[config.mk]
export PLATFORM = ihp-sg13g2
export DESIGN_NAME = controlador_botao
export DESIGN_NICKNAME = d
export VERILOG_FILES = /design/src/rtl/controlador_botao_pkg.sv /design/src/rtl/controlador_botao_sync.sv /design/src/rtl/controlador_botao.sv
export SDC_FILE = /design/constraint.sdc
export NUM_CORES = 1
export LEC_CHECK = 0
export BUFFER_PORTS_ARGS = -buffer_cell sg13g2_buf_4
export CORE_AREA = 17 17 80 83
export CTS_BUF_LIST = sg13g2_buf_8
export DETAILED_ROUTE_END_ITERATION = 7
export DIE_AREA = 0 0 97 100
export SYNTH_ARGS = -nofsm -noshare
export SYNTH_HDL_FRONTEND = slang
export SYNTH_SLANG_ARGS = --single-unit
[constraint.sdc]
create_clock -name clk -period 1.2 [get_ports clk]
set_clock_uncertainty 0.1 [all_clocks]
set_input_delay 0 -clock clk [delete_from_list [all_inputs] [get_ports clk]]
set_output_delay 0 -clock clk [all_outputs]
set_load 0.03 [all_outputs]
[src/rtl/controlador_botao_pkg.sv]
// Shared types and default constants for the push-button conditioner.
// Contents:
//   estado_t            - lockout FSM state encoding (IDLE, LOCK)
//   DEF_SYNC_STAGES     - default synchroniser depth
//   DEF_LOCKOUT         - default lockout window in clock cycles
//   DEF_REPEAT_DELAY    - default hold time before the first auto-repeat pulse
//   DEF_REPEAT_PERIOD   - default spacing between auto-repeat pulses
package controlador_botao_pkg;

    typedef enum logic [0:0] {
        IDLE = 1'b0,
        LOCK = 1'b1
    } estado_t;

    localparam int unsigned DEF_SYNC_STAGES   = 32'd2;
    localparam int unsigned DEF_LOCKOUT       = 32'd256;
    localparam int unsigned DEF_REPEAT_DELAY  = 32'd512;
    localparam int unsigned DEF_REPEAT_PERIOD = 32'd128;

endpackage

[src/rtl/controlador_botao_sync.sv]
// N-flop synchroniser for an asynchronous level input.
// Ports:
//   clk   - system clock
//   rst_n - asynchronous active-low clear of every stage
//   d     - asynchronous input level
//   q     - synchronised level (last stage)
module botao_sync #(
    parameter int unsigned N = 32'd2
) (
    input  logic clk,
    input  logic rst_n,
    input  logic d,
    output logic q
);

    logic [N-1:0] sync_r;

    // Shift the raw level through the synchroniser chain.
    always_ff @(posedge clk or negedge rst_n) begin
        if (!rst_n) begin
            sync_r <= '0;
        end else begin
            sync_r <= {sync_r[N-2:0], d};
        end
    end

    assign q = sync_r[N-1];

endmodule

[src/rtl/controlador_botao.sv]
// Push-button conditioner: synchronises b_in, detects press edges and emits
// one single-cycle pulse per accepted press, followed by a lockout window in
// which further presses are discarded.
// Optional feature macro: BTN_AUTOREPEAT_EN (hold-to-repeat pulses).
// Ports:
//   clk   - system clock, rising edge
//   rst_n - asynchronous active-low reset
//   b_in  - raw button level (1 = pressed), asynchronous to clk
//   b_out - registered one-cycle press pulse
module controlador_botao
    import controlador_botao_pkg::*;
#(
    parameter int unsigned SYNC_STAGES    = DEF_SYNC_STAGES,
    parameter int unsigned LOCKOUT_CYCLES = DEF_LOCKOUT,
    parameter int unsigned REPEAT_DELAY   = DEF_REPEAT_DELAY,
    parameter int unsigned REPEAT_PERIOD  = DEF_REPEAT_PERIOD
) (
    input  logic clk,
    input  logic rst_n,
    input  logic b_in,
    output logic b_out
);

    localparam int unsigned      CNT_W    = $clog2(LOCKOUT_CYCLES + 32'd1);
    localparam logic [CNT_W-1:0] CNT_LOAD = CNT_W'(LOCKOUT_CYCLES - 32'd1);

    logic             b_sync_s;
    logic             b_prev_r;
    logic             rise_s;
    logic             repeat_s;
    logic             pulse_s;
    estado_t          state_r;
    estado_t          state_next_s;
    logic [CNT_W-1:0] cnt_r;
    logic [CNT_W-1:0] cnt_next_s;
    logic             b_out_r;

    botao_sync #(
        .N (SYNC_STAGES)
    ) u_sync (
        .clk   (clk),
        .rst_n (rst_n),
        .d     (b_in),
        .q     (b_sync_s)
    );

    // Delayed copy of the synchronised level for edge detection.
    always_ff @(posedge clk or negedge rst_n) begin
        if (!rst_n) begin
            b_prev_r <= 1'b0;
        end else begin
            b_prev_r <= b_sync_s;
        end
    end

    assign rise_s = b_sync_s & ~b_prev_r;

`ifdef BTN_AUTOREPEAT_EN
    localparam int unsigned HOLD_MAX = (REPEAT_DELAY > REPEAT_PERIOD) ? REPEAT_DELAY : REPEAT_PERIOD;
    localparam int unsigned HOLD_W   = $clog2(HOLD_MAX + 32'd1);

    logic [HOLD_W-1:0] hold_cnt_r;
    logic [HOLD_W-1:0] hold_target_s;
    logic              hold_active_r;
    logic              hold_first_r;

    // The first repeat waits REPEAT_DELAY after the press, later ones REPEAT_PERIOD.
    assign hold_target_s = hold_first_r ? HOLD_W'(REPEAT_DELAY - 32'd1)
                                        : HOLD_W'(REPEAT_PERIOD - 32'd1);
    assign repeat_s      = hold_active_r & b_sync_s & (hold_cnt_r == hold_target_s);

    // Hold counter: restarts on every pulse, cleared as soon as the button is released.
    always_ff @(posedge clk or negedge rst_n) begin
        if (!rst_n) begin
            hold_cnt_r    <= '0;
            hold_active_r <= 1'b0;
            hold_first_r  <= 1'b0;
        end else if (!b_sync_s) begin
            hold_cnt_r    <= '0;
            hold_active_r <= 1'b0;
            hold_first_r  <= 1'b0;
        end else if (pulse_s) begin
            hold_cnt_r    <= '0;
            hold_active_r <= 1'b1;
            hold_first_r  <= ~repeat_s;
        end else if (hold_active_r && (hold_cnt_r != {HOLD_W{1'b1}})) begin
            hold_cnt_r    <= hold_cnt_r + HOLD_W'(1);
        end else begin
            hold_cnt_r    <= hold_cnt_r;
        end
    end
`else
    logic repeat_unused_s;

    assign repeat_s        = 1'b0;
    assign repeat_unused_s = ^{REPEAT_DELAY[0], REPEAT_PERIOD[0]};
`endif

    // State, lockout counter and output pulse registers.
    always_ff @(posedge clk or negedge rst_n) begin
        if (!rst_n) begin
            state_r <= IDLE;
            cnt_r   <= '0;
            b_out_r <= 1'b0;
        end else begin
            state_r <= state_next_s;
            cnt_r   <= cnt_next_s;
            b_out_r <= pulse_s;
        end
    end

    // Next-state logic: a rise only counts in IDLE; LOCK ends when the counter is spent.
    always_comb begin
        state_next_s = state_r;
        case (state_r)
            IDLE: begin
                if (rise_s || repeat_s) begin
                    state_next_s = LOCK;
                end else begin
                    state_next_s = IDLE;
                end
            end
            LOCK: begin
                if (repeat_s) begin
                    state_next_s = LOCK;
                end else if (cnt_r == '0) begin
                    state_next_s = IDLE;
                end else begin
                    state_next_s = LOCK;
                end
            end
            default: begin
                state_next_s = IDLE;
            end
        endcase
    end

    // Output logic: pulse request and lockout counter load/saturating decrement.
    always_comb begin
        pulse_s    = 1'b0;
        cnt_next_s = cnt_r;
        case (state_r)
            IDLE: begin
                if (rise_s || repeat_s) begin
                    pulse_s    = 1'b1;
                    cnt_next_s = CNT_LOAD;
                end else begin
                    cnt_next_s = cnt_r;
                end
            end
            LOCK: begin
                if (repeat_s) begin
                    pulse_s    = 1'b1;
                    cnt_next_s = CNT_LOAD;
                end else if (cnt_r != '0) begin
                    cnt_next_s = cnt_r - CNT_W'(1);
                end else begin
                    cnt_next_s = cnt_r;
                end
            end
            default: begin
                pulse_s    = 1'b0;
                cnt_next_s = '0;
            end
        endcase
    end

    assign b_out = b_out_r;

endmodule

Word-level counts from Yosys, hierarchy flattened
Cells that the tools add are included.

Add/subtract/negate cells: 1. Eq/ne operators: 2. Mux-type cells: 7. Reductions and logical operators: 3. Bitwise operators: 3.

Operators by type and width (count): $mux W9 (2); $pmux W9 S2 (1); $logic_not A9 Y1 (1); $reduce_bool A9 Y1 (1); $sub A9 B1 Y9 const B (1); $pmux W1 S2 (2); $mux W1 (2); $ne A2 B1 Y1 const B (1); $ne A2 B2 Y1 const B (1); $not A1 Y1 (2); $reduce_and A2 Y1 (1); $and A1 B1 Y1 (1).

Logic and storage cells: 21. Input bits: 3. Register bits after elaboration: 14. Output and inout port bits: 1.

Logic depth before layout (Yosys ltp)
Gate-level depths: netlist (run 1).

Depth in word-level cells: 4. Gate-level depth with buffers: 5. Mapped depth without buffers: 5.

By module
A second synthesis (run 1) with hierarchy kept.

Cells, all modules: 54. Area total of the unflattened synthesis: 1085.0 µm².

Modules (own cells, without submodules): controlador_botao (instances 1, sequential area each 587.9 µm², cells each 52, area each 987.0 µm²); botao_sync (instances 1, sequential area each 98.0 µm², cells each 2, area each 98.0 µm²).

Worst setup path after synthesis (run 1)
Ideal clock, no wire load.

Path type: register -> register. From: register cnt_r[2]. To: register cnt_r[7]. Setup slack: 0.207 ns. Path buffers: 0. Setup time: 0.120 ns. Arrival: 0.773 ns. Clock period less this slack: 0.993 ns. Data required time: 0.980 ns. Stages on the path, launching flop included: 5. Path through: dfrbpq_1 -> nor4_2 -> nand3_1 -> or4_1 -> nand3_1.

Cells in the longest elaborated chain, start to end: 3. Elaborated cells on any way between the ends: 6. Those cells by class: add/sub (1); eq/ne (1); mux (2); reduce/logical (2).

Ends and longest elaborated chain: from (decl) (RTL line controlador_botao.sv:34) `logic [CNT_W-1:0] cnt_r;`; from (signal assigned) (RTL line controlador_botao.sv:107) `cnt_r <= cnt_next_s;`; $sub A9 B1 Y9 / $reduce_bool A9 Y1 (equally long branches) (RTL line controlador_botao.sv:156, controlador_botao.sv:155); $mux W9 / $ne A2 B1 Y1 (equally long branches); $pmux W9 S2 / $reduce_and A2 Y1 (equally long branches).

Parallel ways exist; a longest one is shown, timed or not. The select of a mux whose other input is x is not followed. A chain may end at the register's enable or synchronous reset.

Worst setup path after layout (run 1)
Same ends and word-level chain as after synthesis.

==> results.md, run 1 <==
- Leading cell type in the layout, fill and taps excluded: dfrbpq_1
- Post-synthesis mux area share: 0
- Fillers: between 200 and 250
- Taps Inserted: 0
- Syn_area_per_cell: 18.9 um^2
- Post-layout util: 0.344
- Die area: 0.00970 mm^2
- Rel. slew slack: 0.907
- Core area: 0.00377 mm^2
- Vias in the first global route: 475
- Sequential share of power: 0.641
- Status: completed
- Gr usage total: 0.0276
- GRT Residual Overflow: 0
- Hold Vio Cnt, Final: 0
- Slew Limit Fails: 0
- Fin crit share: 0.888
- Power Internal: approximately 1.1 mW
- Row cnt: 16
- Max VDD drop: 3.20 mV
- Setup TNS: 0 ps
- Ant diodes: 0
- Routed len/inst: 22.5 um
- CP max FO: 5
- Synth-to-Final Area Change: 16.4%
- P_sw: 313 uW
- Cts repair resizes: 0
- Netlist cell types: 17
- Synth Instances: 59
- Max-fanout violation count: 0
- Clock Sinks: 14
- DIE HEIGHT: 100 um
- Layout Cells excl Fill: 71
- Initial drt markers: 41
- Die W: roughly 97 um
- Post-synthesis simple-gate area fraction: 0.267
- Required time of the critical path: 1110 ps
- Hold/Removal Path Class: reg -> reg
- Crit Path Class: reg -> reg
- Xor and xnor area share after synthesis: 0
- Leakage: 161 nW
- CP Data Arrival Time: 970 ps
- Sequential fraction of the synthesis area: 0.615
- RSZ-0062 raised after global routing: no
- Final setup vio count: 0
- Net Count, Synth: 62
- Comb power frac: 0.158
- Pre-Repair DR Iteration Count: 4
- Routed Antenna Nets: 0
- Cell Pwr Density: 1090 mW/mm^2
- Sequential cell area: just under 700 um^2
- Port Buf Inserts: 3
- Clock power share: 0.202
- Multi-input logic area: between 400 and 500 um^2
- Fin crit period: about 1100 ps
- First-pass GRT wire length: 2800 um
- Compound-cell area share of the yosys netlist: 0.0943
- TritonCTS clock tree: built
- Drt via density: 6.38
- Synth Register Bits: 14
- # IOs: 4
- Critical Path Start Type: register
- Switching share of total power: 0.221
- Worst-Margin Slew: around 230 ps
- Effective utilization at floorplan: 0.296
- Root cell of the clock tree: buf_8
- Detailed-route via count: 453
- Worst-path clk slew: 30 ps
- Synth Warn #: 1
- H-tree lvl count: 1
- GPL Wtd Cong: 0.458
- Synthesized area: between 0.001 and 0.0015 mm^2
- Final wirelength: between 1500 and 2000 um
- Number of antenna violations at the first check in global routing: 0
- Final nets: 76
- Placed instance count: 65
- Max Cap Viol: 0
- Inserted Clock Buffers: 3
- Largest net degree at the start of global routing: 9
- Largest family of logic cells by synthesized area: simple AND/OR/NAND/NOR gates
- CP endpoint kind: register
- Share of cells above drive strength 1: 0.127
- DP HPWL: 1170 um
- Fmax achieved: 0.939 GHz
- Worst skew pair latency: around 130 ps
- CTS Buffer Depth: 2
- Drt drc: 0
[kinds of logic (layout without fill, tap and decap cells)]
family                 Yosys count  after routing
AND/OR/NAND/NOR                 29             29
flip-flops                      14             14
AO/OA/AOI/OAI                   11             11
buffers and inverters            5             17
[worst max-delay path, stage by stage, from the launching register on]
cell and delay, ps:
dfrbpq_1 210, nor4_2 210, nand3_1 130, buf_4 110, or4_1 150, nand3_1 40
[per-layer routing]
metal / GRT usage / routed length [um] / vias to the layer above / share of wire
Metal5: 0 / 0 / - / 0
Metal3: 0.0433 / 689 / 6 / 0.43
Metal2: 0.0714 / 890 / 201 / 0.56
Metal1: - / - / 246 / -
Metal4: 0 / 19 / 0 / 0.012
[timing repair]
item	in CTS	in global routing
hold buffers	2	0
setup buffers	0	1
setup endpoints to repair	0	1
hold endpoints to repair	8	0
[power by group through the flow]
stage / Sequential (mW) / Clock, mW / Combinational [mW]
after global placement: 0.909 / 0 / 0.209
after detailed placement: 0.917 / 0 / 0.213
after global routing: 0.927 / 0.309 / 0.255
after floorplan: 0.894 / 0 / 0.159
final: 0.909 / 0.286 / 0.224
after CTS: 0.910 / 0.294 / 0.222
[final timing paths]
check | start | to | slack, ps | cells after the start
worst max-delay path | cnt_r[2]$_DFFE_PN0P_ | cnt_r[7]$_DFFE_PN0P_ | 130 | 5
worst min-delay path | u_sync.sync_r[0]$_DFF_PN0_ | u_sync.sync_r[1]$_DFF_PN0_ | 100 | 0
worst max register to register | cnt_r[2]$_DFFE_PN0P_ | cnt_r[7]$_DFFE_PN0P_ | 130 | 5
worst min register to register | u_sync.sync_r[0]$_DFF_PN0_ | u_sync.sync_r[1]$_DFF_PN0_ | 100 | 0
max in group asynchronous | rst_n | b_out$_DFF_PN0_ | 380 | 3
min in group asynchronous | rst_n | cnt_r[8]$_DFFE_PN0P_ | 360 | 2
[flip-flops by register name, summed over array words and instances (netlist names)]
name / count
state_r: 1
cnt_r: 9
b_prev_r: 1
b_out: 1
u_sync.sync_r: 2
[final cells by class]
cell class	instances	area share
inverter	5	0.0209
clock buffer	3	0.0545
sequential	14	0.528
multi-input combinational	40	0.310
timing repair buffer	9	0.0866
[cell usage after synthesis]
library cell	instances	share of area
a21o_1	1	0.011
a21oi_1	5	0.041
a22oi_1	1	0.0097
and3_1	1	0.011
dfrbpq_1	14	0.61
inv_1	5	0.024
nand2_1	3	0.020
nand2b_1	5	0.041
nand3_1	5	0.041
nand3b_1	1	0.011
nor2_1	3	0.020
nor2b_1	1	0.0081
nor3_1	5	0.041
nor4_2	2	0.039
o21ai_1	4	0.033
or3_1	2	0.023
or4_1	1	0.013
[per-stage QoR]
stage	hold slack (ps)	instance area, um^2	worst slack, ps	power [mW]
2_1_floorplan	-67.8	1120	207	1.05
3_3_place_gp	-8.24	1180	151	1.12
3_5_place_dp	-6.32	1180	117	1.13
4_1_cts	102	1280	115	1.42
5_1_grt	109	1300	67.7	1.49
6_report	103	1300	135	1.42
Power figures use the tool's default switching activity.
==> run 2, diff against run 1 <==
--- a/config.mk
+++ b/config.mk
@@ -10,6 +10,7 @@
 export CTS_BUF_LIST = sg13g2_buf_8
 export DETAILED_ROUTE_END_ITERATION = 7
 export DIE_AREA = 0 0 97 100
+export SETUP_SLACK_MARGIN = 0.5
 export SYNTH_ARGS = -nofsm -noshare
 export SYNTH_HDL_FRONTEND = slang
 export SYNTH_SLANG_ARGS = --single-unit
==> results.md, run 2 (synthesized netlist as in run 1, its figures left out) <==
- Initial drt markers: 43 (+4.9%)
- Worst path cell trace: nor4_2 > buf_2 > buf_2 > and3_1 > nor3_1 > nand2b_1
- Detailed-route via count: 496 (+9.5%)
- RSZ-0062 raised after global routing: yes
- Post-layout util: 0.374 (+0.0298)
- DP HPWL: 1080 um (-7.0%)
- Fin crit share: 0.870 (-0.0178)
- Fmax achieved: 0.958 GHz (+2.1%)
- Post-route setup slack: 156 ps (+21.4 ps)
- Synth-to-Final Area Change: 26.5%
- Required time of the critical path: 1110 ps (about the same)
- Routed Antenna Nets: 0 (unchanged)
- Fin crit period: 1040 ps (-21.4 ps)
- Worst-path clk slew: 30 ps (about the same)
- Root cell of the clock tree: buf_8
- Slowest CP cell: dfrbpq_2
- Peak per-stage delay on the critical path: 200 ps (about the same)
- Leakage: 157 nW (-2.7%)
- Worst slack, placed: 124 ps (+7.02 ps)
- Cell Pwr Density: 1060 mW/mm^2 (-2.7%)
- Leading cell type in the layout, fill and taps excluded: buf_1
- Status: completed
- GPL Wtd Cong: 0.458 (about the same)
- Hold_sp: u_sync.sync_r[0]$_DFF_PN0_
- Critical Path Start: cnt_r[0]$_DFFE_PN0P_
- Max VDD drop: 8.78 mV (+170%)
- Registers with the most flip-flops: cnt_r x9, u_sync.sync_r x2
- Layout Cells excl Fill: 83 (+17%)
- Placed instance count: 64 (-1.5%)
- Max Cap Viol: 0 (unchanged)
- Max FFs per register: 9 (unchanged)
- Setup TNS: 0 ps (unchanged)
- Die W: 97 um (unchanged)
- CP max FO: 4 (-1)
- Final nets: 87 (+14%)
- Ant diodes: 0 (unchanged)
- H-tree lvl count: 1 (unchanged)
- Drt via density: 5.98 (-6.3%)
- Final wirelength: 1610 um (+0.50%)
- Final Power: 1.50 mW (+5.8%)
- Rel. slew slack: 0.915 (+0.00808)
- Gr usage total: 0.0252 (-0.00245)
- Biggest register: cnt_r
- Pre-Repair DR Iteration Count: 4 (unchanged)
- DIE HEIGHT: 100 um (unchanged)
- Core area: 0.00377 mm^2 (unchanged)
- Crit Path Class: reg -> reg
- CP endpoint kind: register
- Inserted Clock Buffers: 3 (unchanged)
- Die area: 0.00970 mm^2 (unchanged)
- Reg-to-Reg Start: cnt_r[0]$_DFFE_PN0P_
- Worst-Margin Slew: 213 ps (-20.3 ps)
- Vias in the first global route: 472 (-0.63%)
- Port Buf Inserts: 3 (unchanged)
- Final setup vio count: 0 (unchanged)
- Largest net degree at the start of global routing: 9 (unchanged)
- Routed len/inst: 19.3 um (-14%)
- Slew Limit Fails: 0 (unchanged)
- Drt drc: 0 (unchanged)
- CTS Buffer Depth: 2 (unchanged)
- Taps Inserted: 0 (unchanged)
- Most frequent cells in the layout: buf_1 (11), dfrbpq_1 (8), dfrbpq_2 (6)
- Clock Sinks: 14 (unchanged)
- Share of cells above drive strength 1: 0.265 (+0.138)
- Row cnt: 16 (unchanged)
- GRT Residual Overflow: 0 (unchanged)
- CP Data Arrival Time: 950 ps (-20 ps)
- Effective utilization at floorplan: 0.296 (unchanged)
- CP most frequent cell: buf_2
- Critical Path Start Type: register
- R2R setup slack: 160 ps (+20 ps)
- TritonCTS clock tree: built
- Hold/Removal Path Class: reg -> reg
- Max-fanout violation count: 0 (unchanged)
- Number of antenna violations at the first check in global routing: 0 (unchanged)
- # IOs: 4 (unchanged)
- First-pass GRT wire length: 2570 um (-8.2%)
- Hold Vio Cnt, Final: 0 (unchanged)
- Worst skew pair latency: 130 ps (about the same)
[run 2: cell types whose count changed in the layout (fill, tap and decap cells not counted), moves of 2 or more]
cell,before,now
dfrbpq_1,14,8
dfrbpq_2,0,6
nand2_2,0,2
nand2_1,3,1
buf_2,0,3
buf_1,3,11
[run 2: cell type report]
| type | count | area [um^2] |
|---|---|---|
| Inverter | 5 | 29.0 |
| Sequential cell | 14 | 697 |
| Fill cell | 229 | 2360 |
| Clock inverter | 1 | 5.44 |
| Multi-Input combinational cell | 40 | 414 |
| Timing Repair Buffer | 20 | 196 |
| Clock buffer | 3 | 70.8 |
[run 2: path summary, 6_finish.rpt]
kind                                               to  cells past startpoint
setup reg to reg                 cnt_r[2]$_DFFE_PN0P_                      6
max in group asynchronous           state_r$_DFF_PN0_                      2
hold / removal             u_sync.sync_r[1]$_DFF_PN0_                      0
hold reg to reg            u_sync.sync_r[1]$_DFF_PN0_                      0
min in group asynchronous        cnt_r[4]$_DFFE_PN0P_                      2
setup / recovery                 cnt_r[2]$_DFFE_PN0P_                      6
[run 2: worst max-delay path: cells and delay by family (launching register included)]
kind,cells,cell delay [ps]
flops,1,200
buf+inv,2,210
simple gates,4,420
[run 2: timing repair]
item / in CTS / in global routing
pin swaps: 3 / 9
gates resized for setup: 2 / 7
endpoints found under the setup margin: 11 / 17
hold buffers: 2 / 0
hold endpoints to repair: 7 / 0
setup buffers: 6 / 7
[run 2: metal layers]
layer   vias up  GRT usage  wire length (um)
Metal1      268          -                 -
Metal2      214     0.0618               845
Metal3       14     0.0418               703
Metal4        0          0                58
Metal5        -          0                 0
[run 2: report_power, final]
| part | internal [mW] | total (mW) | switching (mW) |
|---|---|---|---|
| combinational | 0.153 | 0.299 | 0.146 |
| clock | 0.187 | 0.290 | 0.103 |
| sequential | 0.824 | 0.911 | 0.0865 |
[run 2: per-stage QoR]
| stage | hold WS [ps] | area, um^2 |
|---|---|---|
| 5_1_grt | 104 | 1410 |
| 4_1_cts | 96.9 | 1350 |
| 6_report | 94.7 | 1410 |
| 2_1_floorplan | -67.8 | 1120 |
| 3_5_place_dp | -6.37 | 1180 |
| 3_3_place_gp | -7.68 | 1180 |
==> run 3, diff against run 2 <==
--- a/config.mk
+++ b/config.mk
@@ -5,11 +5,12 @@
 export SDC_FILE = /design/constraint.sdc
 export NUM_CORES = 1
 export LEC_CHECK = 0
+export ABC_AREA = 1
 export BUFFER_PORTS_ARGS = -buffer_cell sg13g2_buf_4
-export CORE_AREA = 17 17 80 83
+export CORE_AREA = 18 18 81 84
 export CTS_BUF_LIST = sg13g2_buf_8
 export DETAILED_ROUTE_END_ITERATION = 7
-export DIE_AREA = 0 0 97 100
+export DIE_AREA = 0 0 99 102
 export SETUP_SLACK_MARGIN = 0.5
 export SYNTH_ARGS = -nofsm -noshare
 export SYNTH_HDL_FRONTEND = slang
==> constraint.sdc (replaced) <==
create_clock -name clk -period 0.95 [get_ports clk]
set_clock_uncertainty 0.1 [all_clocks]
set_input_delay 0 -clock clk [delete_from_list [all_inputs] [get_ports clk]]
set_output_delay 0 -clock clk [all_outputs]
set_load 0.03 [all_outputs]
==> results.md, run 3 <==
- TritonCTS clock tree: built
- Die W: 99 um (+2.1%)
- Core area: 0.00401 mm^2 (+6.2%)
- Sequential cell area: 693 um^2 (-0.52%)
- Row cnt: 17 (+1)
- DIE HEIGHT: 102 um (+2.0%)
- Registers with the most flip-flops: cnt_r x9, u_sync.sync_r x2
- Layout Cells excl Fill: 106 (+28%)
- Cell Pwr Density: 1280 mW/mm^2 (+20%)
- Drt drc: 0 (unchanged)
- Share of cells above drive strength 1: 0.302 (+0.0368)
- Required time of the critical path: 860 ps (-250 ps)
- GRT Residual Overflow: 0 (unchanged)
- Metal4 wire len: 209 um (+260%)
- CP Data Arrival Time: 1090 ps (+140 ps)
- Largest net degree at the start of global routing: 9 (unchanged)
- Placed instance count: 94 (+47%)
- Worst slack, placed: -137 ps (-261 ps)
- Fin crit period: 1180 ps (+136 ps)
- Compound-cell area share of the yosys netlist: 0.0502 (-0.0441)
- Sequential fraction of the synthesis area: 0.574 (-0.0402)
- Rel. slew slack: 0.955 (+0.0396)
- Most numerous cell in the Yosys netlist: nand2_1
- # IOs: 4 (unchanged)
- Max-fanout violation count: 0 (unchanged)
- Biggest register: cnt_r
- Fmax achieved: 0.848 GHz (-12%)
- Ant diodes: 0 (unchanged)
- Power Internal: 1.49 mW (+28%)
- Die area: 0.0101 mm^2 (+4.1%)
- Clock Sinks: 14 (unchanged)
- Gr usage total: 0.0297 (+0.00454)
- Crit Path Class: reg -> reg
- Most frequent cells in the layout: buf_1 (19), nand2_1 (17), nand3_1 (13)
- Post-synthesis simple-gate area fraction: 0.315 (+0.0479)
- RSZ-0062 raised after global routing: yes
- Largest family of logic cells by synthesized area: simple AND/OR/NAND/NOR gates
- Syn_area_per_cell: 16.1 um^2 (-15%)
- Fillers: 260 (+14%)
- Synthesized area: 0.00119 mm^2 (+7.0%)
- Metal2 wire length: 1100 um (+31%)
- Effective utilization at floorplan: 0.298 (+0.00206)
- Metal3 wire len: 712 um (+1.3%)
- Netlist cell types: 14 (-3)
- H-tree lvl count: 1 (unchanged)
- Post-route cell area: 0.00155 mm^2 (+9.9%)
- Detailed-route via count: 601 (+21%)
- Synth Register Bits: 14 (unchanged)
- Dominant cell type by area after synthesis: dfrbpq_1
- Net Count, Synth: 77 (+24%)
- Critical Path Start Type: register
- Final nets: 110 (+26%)
- Hold Vio Cnt, Final: 8 (+8)
- Status: finished, violations left
- CP endpoint kind: register
- Max VDD drop: 5.63 mV (-36%)
- Fin crit share: 1.24 (+0.372)
- Switching share of total power: 0.247 (+0.0230)
- Worst skew pair latency: 130 ps (about the same)
- CTS Buffer Depth: 2 (unchanged)
- Worst Hold Margin: -143 ps (-237 ps)
- Clock power share: 0.191 (-0.003)
- Final Power: 1.99 mW (+32%)
- Post-synthesis mux area share: 0 (unchanged)
- Leading cell type in the layout, fill and taps excluded: buf_1
- Leakage: 162 nW (+2.9%)
- Routed len/inst: 19.1 um (-1.3%)
- Slew Limit Fails: 0 (unchanged)
- Failing checks: negative hold slack, negative setup slack
- Pre-Repair DR Iteration Count: 4 (unchanged)
- Final setup vio count: 10 (+10)
- Worst-path clk slew: 30 ps (about the same)
- Cell Area, Placed: 0.00137 mm^2 (+15%)
- Taps Inserted: 0 (unchanged)
- Routed Antenna Nets: 0 (unchanged)
- CP max FO: 4 (unchanged)
- Multi-input logic area: 461 um^2 (+11%)
- Post-layout util: 0.387 (+0.0128)
- Comb power frac: 0.263 (+0.064)
- DP HPWL: 1320 um (+22%)
- Vias in the first global route: 550 (+17%)
- Post-route setup slack: -230 ps (-386 ps)
- Max FFs per register: 9 (unchanged)
- Post-synth top flop: dfrbpq_1
- Synth Warn #: 1 (unchanged)
- Final wirelength: 2030 um (+26%)
- Port Buf Inserts: 3 (unchanged)
- Synth Instances: 74 (+25%)
- Synth-to-Final Area Change: 29.9%
- Ranking of synthesized cells by area: dfrbpq_1 (57%), nand2_1 (14%), nand3_1 (9.9%)
- Worst-Margin Slew: 114 ps (-99.4 ps)
- Inserted Clock Buffers: 3 (unchanged)
- Hold/Removal Path Class: in -> reg
- Initial drt markers: 55 (+28%)
- P_sw: 491 uW (+46%)
- Drt via density: 5.67 (-5.1%)
- Xor and xnor area share after synthesis: 0 (unchanged)
- Number of antenna violations at the first check in global routing: 0 (unchanged)
- First-pass GRT wire length: 3240 um (+26%)
- Setup TNS: -2150 ps (-2150 ps)
- Root cell of the clock tree: buf_8
- Area share of the largest cell type after synthesis: 0.574 (-0.0402)
- Synth cell count leaders: nand2_1 (23), dfrbpq_1 (14), nand3_1 (13)
- Sequential share of power: 0.546 (-0.061)
- Max Cap Viol: 0 (unchanged)
- GPL Wtd Cong: 0.436 (-4.9%)
==> run 3: cell type report <==
cell class                 count  area share
clock inverter                 1     0.00351
clock buffer                   3      0.0456
timing repair buffer          29       0.171
multi-input combinational     50       0.297
sequential                    14       0.447
inverter                       9      0.0363
==> run 3: power by group through the flow <==
stage | sequential, mW | clock (mW) | combinational (mW)
finish | 1.08 | 0.380 | 0.522
global route | 1.10 | 0.413 | 0.594
CTS | 1.08 | 0.386 | 0.446
detailed placement | 1.09 | 0 | 0.430
global placement | 1.09 | 0 | 0.423
floorplan | 1.10 | 0 | 0.262
==> run 3: final timing paths <==
kind	startpoint	endpoint	slack, ps	depth (start not counted)
hold / removal	b_in	u_sync.sync_r[0]$_DFF_PN0_	-140	1
min in group asynchronous	rst_n	cnt_r[8]$_DFFE_PN0P_	-20	1
max in group asynchronous	rst_n	cnt_r[6]$_DFFE_PN0P_	580	2
hold reg to reg	u_sync.sync_r[0]$_DFF_PN0_	u_sync.sync_r[1]$_DFF_PN0_	90	0
setup / recovery	cnt_r[1]$_DFFE_PN0P_	cnt_r[1]$_DFFE_PN0P_	-230	9
setup reg to reg	cnt_r[1]$_DFFE_PN0P_	cnt_r[1]$_DFFE_PN0P_	-230	9
==> run 3: critical path, stage by stage (launching register included) <==
cell	delay [ps]
dfrbpq_2	190
nor2_2	60
nand3_1	120
nor3_2	130
nand3_1	140
nand2_2	80
nand2_2	70
buf_4	100
nand2_1	40
nand2_1	40
==> run 3: logic make-up (layout without fill, tap and decap cells) <==
kind of cell,count (synthesis),after routing
and+or+nand+nor,44,44
DFF,14,14
buffers and inverters,10,42
AOI/OAI and AO/OA,6,6
==> run 3: routing by layer <==
layer   share of wire  vias up  global-route usage
Metal5              0        -                   0
Metal4           0.10        0                   0
Metal3           0.35       33              0.0398
Metal2           0.55      251              0.0837
Metal1              -      317                   -
==> run 3: repair_timing <==
action / CTS / global route
gates resized for setup: 2 / 11
hold endpoints to repair: 8 / 8
endpoints found under the setup margin: 12 / 12
pin swaps: 2 / 2
setup buffers: 2 / 6
